`src/rtl/ipl_arb_pkg.sv`:
```
// Shared widths and types for the two-master IPL boot-memory arbiter.
package ipl_arb_pkg;

    localparam int IPL_ADDR_W = 11;
    localparam int IPL_DATA_W = 32;
    localparam int IPL_BE_W   = 4;

    typedef enum logic {
        PORT0 = 1'b0,
        PORT1 = 1'b1
    } port_sel_t;

    typedef struct packed {
        logic [IPL_ADDR_W-1:0] address;
        logic [IPL_BE_W-1:0]   byteenable;
        logic [IPL_DATA_W-1:0] writedata;
        logic                  write;
    } ipl_req_t;

endpackage

```
`src/rtl/rr_arb2.sv`:
```
// Two-input grant logic: combinational grant, registered "last granted" pointer
// used to alternate under contention when rr_mode is set.
import ipl_arb_pkg::*;

module rr_arb2 (
    input  logic       clk,
    input  logic       reset_n,
    input  logic       rr_mode,
    input  logic [1:0] req,
    output logic [1:0] gnt
);

    port_sel_t last;

    always_comb begin
        gnt = 2'b00;
        if (reset_n) begin
            if (req == 2'b11) begin
                if (rr_mode && (last == PORT0))
                    gnt = 2'b10;
                else
                    gnt = 2'b01;
            end else begin
                gnt = req;
            end
        end
    end

    // Reset to PORT1 so that port 0 wins the first contended cycle.
    always_ff @(posedge clk) begin
        if (!reset_n)
            last <= PORT1;
        else if (gnt[0])
            last <= PORT0;
        else if (gnt[1])
            last <= PORT1;
    end

endmodule

```
`src/rtl/ipl_memory_arbiter.sv`:
```
// Shares the single-port IPL RAM between the CPU bus (port 0) and the boot/debug
// master (port 1); one access per cycle, reads return one cycle after acceptance.
import ipl_arb_pkg::*;

module ipl_memory_arbiter #(
    parameter int ADDR_W  = IPL_ADDR_W,
    parameter int DATA_W  = IPL_DATA_W,
    parameter int RR_MODE = 1,
    parameter int WP_INIT = 0
) (
    input  logic                clk,
    input  logic                reset_n,
    input  logic [ADDR_W-1:0]   p0_address,
    input  logic                p0_read,
    input  logic                p0_write,
    input  logic [DATA_W-1:0]   p0_writedata,
    input  logic [DATA_W/8-1:0] p0_byteenable,
    output logic                p0_waitrequest,
    output logic [DATA_W-1:0]   p0_readdata,
    output logic                p0_readdatavalid,
    input  logic [ADDR_W-1:0]   p1_address,
    input  logic                p1_read,
    input  logic                p1_write,
    input  logic [DATA_W-1:0]   p1_writedata,
    input  logic [DATA_W/8-1:0] p1_byteenable,
    output logic                p1_waitrequest,
    output logic [DATA_W-1:0]   p1_readdata,
    output logic                p1_readdatavalid,
    input  logic                wp_set,
    input  logic                wp_clr,
    output logic [ADDR_W-1:0]   mem_address,
    output logic [DATA_W/8-1:0] mem_byteenable,
    output logic                mem_chipselect,
    output logic                mem_write,
    output logic [DATA_W-1:0]   mem_writedata,
    output logic                mem_clken,
    input  logic [DATA_W-1:0]   mem_readdata
);

    logic [1:0]          req;
    logic [1:0]          gnt;
    ipl_req_t            req0;
    ipl_req_t            req1;
    ipl_req_t            sel;
    logic                granted;
    logic                wp;
    logic                wp_block;
    logic                wp_violation;
    logic                rd_pend;
    port_sel_t           rd_owner;
    logic [ADDR_W-1:0]   held_address;
    logic [DATA_W/8-1:0] held_byteenable;
    logic [DATA_W-1:0]   held_writedata;

    assign req = {p1_read | p1_write, p0_read | p0_write};

    rr_arb2 u_arb (
        .clk     (clk),
        .reset_n (reset_n),
        .rr_mode (RR_MODE != 0),
        .req     (req),
        .gnt     (gnt)
    );

    assign req0 = '{address: p0_address, byteenable: p0_byteenable,
                    writedata: p0_writedata, write: p0_write};
    assign req1 = '{address: p1_address, byteenable: p1_byteenable,
                    writedata: p1_writedata, write: p1_write};
    assign sel     = gnt[1] ? req1 : req0;
    assign granted = |gnt;

    // A protected port-1 write is still accepted, it just never reaches the RAM.
    assign wp_block = gnt[1] & p1_write & wp;

    assign p0_waitrequest = ~gnt[0];
    assign p1_waitrequest = ~gnt[1];

    assign mem_address    = granted ? sel.address    : held_address;
    assign mem_byteenable = granted ? sel.byteenable : held_byteenable;
    assign mem_writedata  = granted ? sel.writedata  : held_writedata;
    assign mem_chipselect = granted & ~wp_block;
    assign mem_write      = granted & sel.write & ~wp_block;
    assign mem_clken      = reset_n;

    assign p0_readdata      = mem_readdata;
    assign p1_readdata      = mem_readdata;
    assign p0_readdatavalid = reset_n & rd_pend & (rd_owner == PORT0);
    assign p1_readdatavalid = reset_n & rd_pend & (rd_owner == PORT1);

    always_ff @(posedge clk) begin
        if (!reset_n) begin
            held_address    <= '0;
            held_byteenable <= '0;
            held_writedata  <= '0;
        end else if (granted) begin
            held_address    <= sel.address;
            held_byteenable <= sel.byteenable;
            held_writedata  <= sel.writedata;
        end
    end

    always_ff @(posedge clk) begin
        if (!reset_n) begin
            wp           <= (WP_INIT != 0);
            wp_violation <= 1'b0;
        end else begin
            if (wp_set)
                wp <= 1'b1;
            else if (wp_clr)
                wp <= 1'b0;
            wp_violation <= wp_violation | wp_block;
        end
    end

    always_ff @(posedge clk) begin
        if (!reset_n) begin
            rd_pend  <= 1'b0;
            rd_owner <= PORT0;
        end else begin
            rd_pend <= granted & ~sel.write;
            if (granted)
                rd_owner <= gnt[1] ? PORT1 : PORT0;
        end
    end

endmodule
```
`config.mk`:
```
export PLATFORM = asap7
export DESIGN_NAME = ipl_memory_arbiter
export DESIGN_NICKNAME = d
export VERILOG_FILES = /design/src/rtl/ipl_arb_pkg.sv /design/src/rtl/rr_arb2.sv /design/src/rtl/ipl_memory_arbiter.sv
export SDC_FILE = /design/constraint.sdc
export NUM_CORES = 1
export LEC_CHECK = 0
export ABC_AREA = 0
export BUFFER_PORTS_ARGS = -buffer_cell BUFx2_ASAP7_75t_R
export CELL_PAD_IN_SITES_DETAIL_PLACEMENT = 0
export CELL_PAD_IN_SITES_GLOBAL_PLACEMENT = 1
export CORE_ASPECT_RATIO = 1.5
export CORE_MARGIN = 3
export CORE_UTILIZATION = 34
export CORNER = BC
export CTS_BUF_LIST = BUFx16f_ASAP7_75t_R
export DETAILED_ROUTE_END_ITERATION = 6
export PLACE_DENSITY_LB_ADDON = 0.1
export SLEW_MARGIN = 20
export SYNTH_ARGS = -nofsm -noshare
export SYNTH_HDL_FRONTEND = slang
export SYNTH_SLANG_ARGS = --single-unit
```
`constraint.sdc`:
```
# times in ps, capacitances in fF
create_clock -name clk -period 440 [get_ports clk]
set_clock_uncertainty 5 [all_clocks]
set_input_delay 88 -clock clk [delete_from_list [all_inputs] [get_ports clk]]
set_output_delay 88 -clock clk [all_outputs]
set_load 5 [all_outputs]
```
==> out/metrics.cfg, run 1 <==
[clock_network]
cts_buffer_depth=2
cts_hold_buf=0
cts_setup_buffers=0
htree_levels=2
cts_made_buffers=5
clk_latency_ps=32
tritoncts=built
cts_resized=0
cts_root_buffer=BUFx16f
clk_pin_slew_ps=9
cts.sinks=51

[sta]
holdWs_ps=46.96
setup_viol=0
fin_ws_ps=68.98
worst_pin_slew_ps=132.3
finalSetupTns_ps=0
hold_viol=0
final_max_slew_viol_count=0
slew_headroom_pct=58.67
rsz0062_at_grt=false
max_freq_ghz=2.695
finalCritPeriodShare_pct=84.32
post-route-min-period_ps=371.0

[run_status]
status=finished, final reports clean

[power]
power_frac_comb_pct=32.9
power.density_nw_per_um2=9570
power_switching_mw=0.1682
pwr-share-seq_pct=35.6
total_power_mw=0.5520
peakVddDrop_mv=2.818
internal-power_mw=0.3837
p_clk_share_pct=31.5
p_leak_nw=31.60
swShare_pct=30.48

[layout]
multi_input_area_um2=23.59
n_antenna_cell=0
most-common-layout-cells=155 x BUFx2, 53 x OA21x2, 52 x INVx1
mostFrequentLayoutCell=BUFx2
ff_latch_area_um2=14.87
fillers=800
area_delta_synth_final_pct=18.44
fin_util_pct=41.47
drive_gt1_share_pct=56.88
nets=620

[worst_setup_path]
cp_data_arrival_time_ps=278
crit_type=input port to output pin
r2r_end=held_writedata[25]
slowest_stage=OR2x2
r2r_slack_ps=243
cp_common_cell=BUFx2
start_kind=input port
cp.required_ps=347
crit_fanout=30
r2r_cells=4
crit_chain=BUFx2, OR2x2, BUFx3, AND3x1, AO221x1, OA21x2, BUFx2
rr_startpoint=u_arb.last
cp_slowest_stage_delay_ps=37
end_kind=output pin

[drt]
vias_per_cell=6.929
vias=4109
wl_um=1543
ant_nets=0
firstDrtPassIters=4
wl_per_cell_um=2.602
drc=0
drt_iter0_markers=187

[hold_path]
whs_path_depth=2
hold_end=held_address[2]
hold_path_class=flop to flop
min-delay-start=held_address[2]

[global_route]
grt_usage_pct=5.414
grt_pass1_wl_um=2201
overflow=0
grt_pass1_vias=3780
grt_max_degree=62

[place]
portBuffers=155
place_hpwl_um=1192
gp_congestion=0.5248
dp_slack_ps=76.59

[die]
start_util_pct=35.01
core_um2=139.1
rows=53
io_pins=252
die_w_um=15.77
die_y_um=20.66
dieArea_um2=325.8

[logic_synthesis]
ys_types=16
ys_seq_area_share_pct=30.54
netlist_area_um2=48.70
syn-num-nets=556
postSynthCellCount=422
synth_top_area_cell=DFFHQNx1
ys_warn_count=1
ys_seq_elements=51
synth_area_leaders=DFFHQNx1 31%, BUFx2 15%, AO221x1 14%
syn_area_per_cell_um2=0.1154
yosysTopAreaCellShare_pct=30.54

[job]
drv_cap=0

power groups by stage:
stage / clock (mW) / sequential, mW / combinational, mW
2_1_floorplan: 0 / 0.201 / 0.167
3_3_place_gp: 0 / 0.201 / 0.184
3_5_place_dp: 0 / 0.201 / 0.184
4_1_cts: 0.177 / 0.197 / 0.184
5_1_grt: 0.182 / 0.197 / 0.190
6_report: 0.174 / 0.197 / 0.182
through the flow:
stage               std cells  cell area (um2)
finish                    593            57.68
global route              593            57.68
CTS                       593            57.68
detailed placement        585            55.91
global placement          585            55.91
floorplan                 422            48.70
sequential cells by signal (all words and copies together), names as in the netlist:
register	count
held_writedata	32
held_address	11
held_byteenable	4
rd_owner	1
rd_pend	1
u_arb.last	1
wp	1
how the worst max path moves through the flow:
stage / startpoint / end / slack [ps] / depth (start not counted)
2_1_floorplan: p0_write / mem_address[2] / 142 / 6
3_3_place_gp: p1_write / mem_byteenable[1] / 77 / 6
3_5_place_dp: p1_write / mem_writedata[13] / 77 / 7
4_1_cts: p1_write / mem_address[7] / 77 / 6
5_1_grt: p1_write / mem_writedata[9] / 64 / 7
6_report: p1_write / mem_writedata[1] / 69 / 7
metal layers:
layer  global-route usage [%]  vias to the layer above  wire (um)
M7                          0                        -          0
M6                     0.2058                        0          4
M5                      4.129                       17        191
M4                      4.212                      145        250
M3                      9.357                      279        618
M2                      9.220                     2088        478
M1                          -                     1580          -
critical path, delay by kind of cell:
| kind | cells | cell delay, ps |
|---|---|---|
| simple gates | 2 | 60 |
| buf+inv | 3 | 69 |
| compound gates | 2 | 37 |
Yosys cell counts (all sizes together):
| master | instances |
|---|---|
| AO21 | 3 |
| BUF | 106 |
| NAND2 | 3 |
| OA211 | 48 |
| AND2 | 2 |
| OA21 | 53 |
| DFFHQN | 51 |
| AO221 | 47 |
| AND3 | 50 |
| AO22 | 1 |
| NOR2 | 3 |
| INV | 52 |
| OR2 | 3 |
cell type report:
cell class	count	area share (%)
Tap cell	106	5.359
Inverter	52	3.994
Clock buffer	5	2.781
Timing Repair Buffer	163	20.91
Multi-Input combinational cell	213	40.90
Sequential cell	51	25.78
Clock inverter	3	0.2781
kinds of logic after synthesis:
group / after synthesis / share of synthesized area [%]
AOI/OAI and AO/OA: 152 / 37.49
and+or+nand+nor: 61 / 10.96
buffers and inverters: 158 / 21.02
DFF: 51 / 30.54
No activity file was read; power rests on OpenSTA's default activity.
==> run 2, diff against run 1 <==
CORE_UTILIZATION = 31   (was 34)
clock period = 380 ps   (was 440 ps; I/O delays follow)
==> run 2 against run 1 <==
Cell area rose by 0.71%. Register-to-register slack got worse by 60 ps. Count of clock-buffer cells in the layout rose by 1. Critical path type unchanged. Clock power rose by 30%. Power rose by 20%. Critical path depth did not move.
==> out/metrics.cfg, run 2 (synthesized netlist as in run 1, its figures left out) <==
[global_route]
grt_pass1_wl_um=2291
grt_max_degree=74
grt_pass1_vias=3698
overflow=0
grt_usage_pct=5.357

[job]
drv_cap=0

[power]
peakVddDrop_mv=3.191
p_leak_nw=31.96
power.density_nw_per_um2=11450
internal-power_mw=0.4671
power_frac_comb_pct=31.7
swShare_pct=29.76
pwr-share-seq_pct=34.2
p_clk_share_pct=34.1
power_switching_mw=0.1979

[die]
start_util_pct=32.13
dieArea_um2=346.6
io_pins=252
die_w_um=16.23
rows=55
core_um2=151.6
die_y_um=21.35

[clock_network]
cts_made_buffers=5
cts_root_buffer=BUFx16f
cts_setup_buffers=0
cts_buffer_depth=2
cts_resized=0
cts_hold_buf=0
clk_pin_slew_ps=9
cts.sinks=51
tritoncts=built
clk_latency_ps=32
htree_levels=2

[sta]
max_freq_ghz=2.919
post-route-min-period_ps=342.6
finalCritPeriodShare_pct=90.17
final_max_slew_viol_count=0
hold_viol=0
finalSetupTns_ps=0
slew_headroom_pct=57.20
worst_pin_slew_ps=136.9
rsz0062_at_grt=false
setup_viol=0

[worst_setup_path]
cp_data_arrival_time_ps=262
worstSetupStartpoint=p1_write
end_kind=output pin
cp.required_ps=299
start_kind=input port
rr_startpoint=u_arb.last
crit_type=input port to output pin
crit_fanout=49

[layout]
nets=619
largest_reg_flops=32
multi_input_area_um2=23.59
regMostFlops=held_writedata
n_antenna_cell=0
drive_gt1_share_pct=56.79
ff_latch_area_um2=14.87
design_area_um2=58.09
largestRegisters=held_writedata x32, held_address x11, held_byteenable x4
most-common-layout-cells=155 x BUFx2, 53 x OA21x2, 52 x INVx1
fillers=827
area_delta_synth_final_pct=19.28
mostFrequentLayoutCell=BUFx2

[place]
portBuffers=155
post_dp_cell_area_um2=56.06
gp_congestion=0.5341
place_hpwl_um=1223

[run_status]
status=finished, final reports clean

[drt]
ant_nets=0
drc=0
vias=4153
wl_per_cell_um=2.720
drt_iter0_markers=207
firstDrtPassIters=4
vias_per_cell=6.968
wl_um=1621

[hold_path]
min-delay-start=held_address[10]
hold_path_class=flop to flop

run 2: changes by cell type in the layout (fill, tap and decap cells not counted), sizes merged:
cell,delta
INV,-1
run 2: final cells by class:
| type | count | area share (%) |
|---|---|---|
| Inverter | 52 | 3.966 |
| Tap cell | 110 | 5.522 |
| Timing Repair Buffer | 162 | 20.81 |
| Multi-Input combinational cell | 213 | 40.61 |
| Clock inverter | 2 | 0.1757 |
| Sequential cell | 51 | 25.60 |
| Clock buffer | 6 | 3.313 |
run 2: per-layer routing:
layer / routed length, um / track usage [%] / vias up
M3: 619 / 8.781 / 305
M5: 212 / 4.313 / 17
M1: - / - / 1578
M6: 2 / 0.1047 / 2
M2: 480 / 8.637 / 2079
M7: 0 / 0 / -
M4: 306 / 5.193 / 172
run 2: per-stage QoR:
| stage | hold slack (ps) | instances | util (%) | setup WS (ps) | total power [mW] |
|---|---|---|---|---|---|
| floorplan | 44.77 | 422 | - | 106.1 | 0.4254 |
| global placement | 46.23 | 588 | 36.99 | 49.49 | 0.4466 |
| detailed placement | 46.34 | 588 | 36.99 | 49.40 | 0.4465 |
| CTS | 46.89 | 596 | 38.33 | 49.17 | 0.6736 |
| global route | 47.26 | 596 | 38.33 | 33.11 | 0.6856 |
| finish | 46.62 | 596 | 38.33 | 37.37 | 0.6650 |
run 2: worst paths after layout:
check / cells after the start / slack (ps) / endpoint
hold reg to reg: 2 / 47 / held_address[10]
setup / recovery: 7 / 37 / mem_writedata[27]
hold / removal: 2 / 47 / held_address[10]
setup reg to reg: 3 / 183 / held_writedata[27]
run 2: power by group through the flow:
stage	Combinational, mW	Clock, mW	Sequential (mW)
after floorplan	0.193	0	0.232
after global placement	0.214	0	0.233
after detailed placement	0.214	0	0.233
after CTS	0.214	0.231	0.228
after global routing	0.221	0.236	0.228
final	0.211	0.227	0.228
run 2: worst max-delay path, cell delays in order:
cell     delay [ps]
BUFx2            16
OR2x2            18
BUFx3            38
AND3x1           25
AO221x1          21
OA21x2           17
BUFx2            19
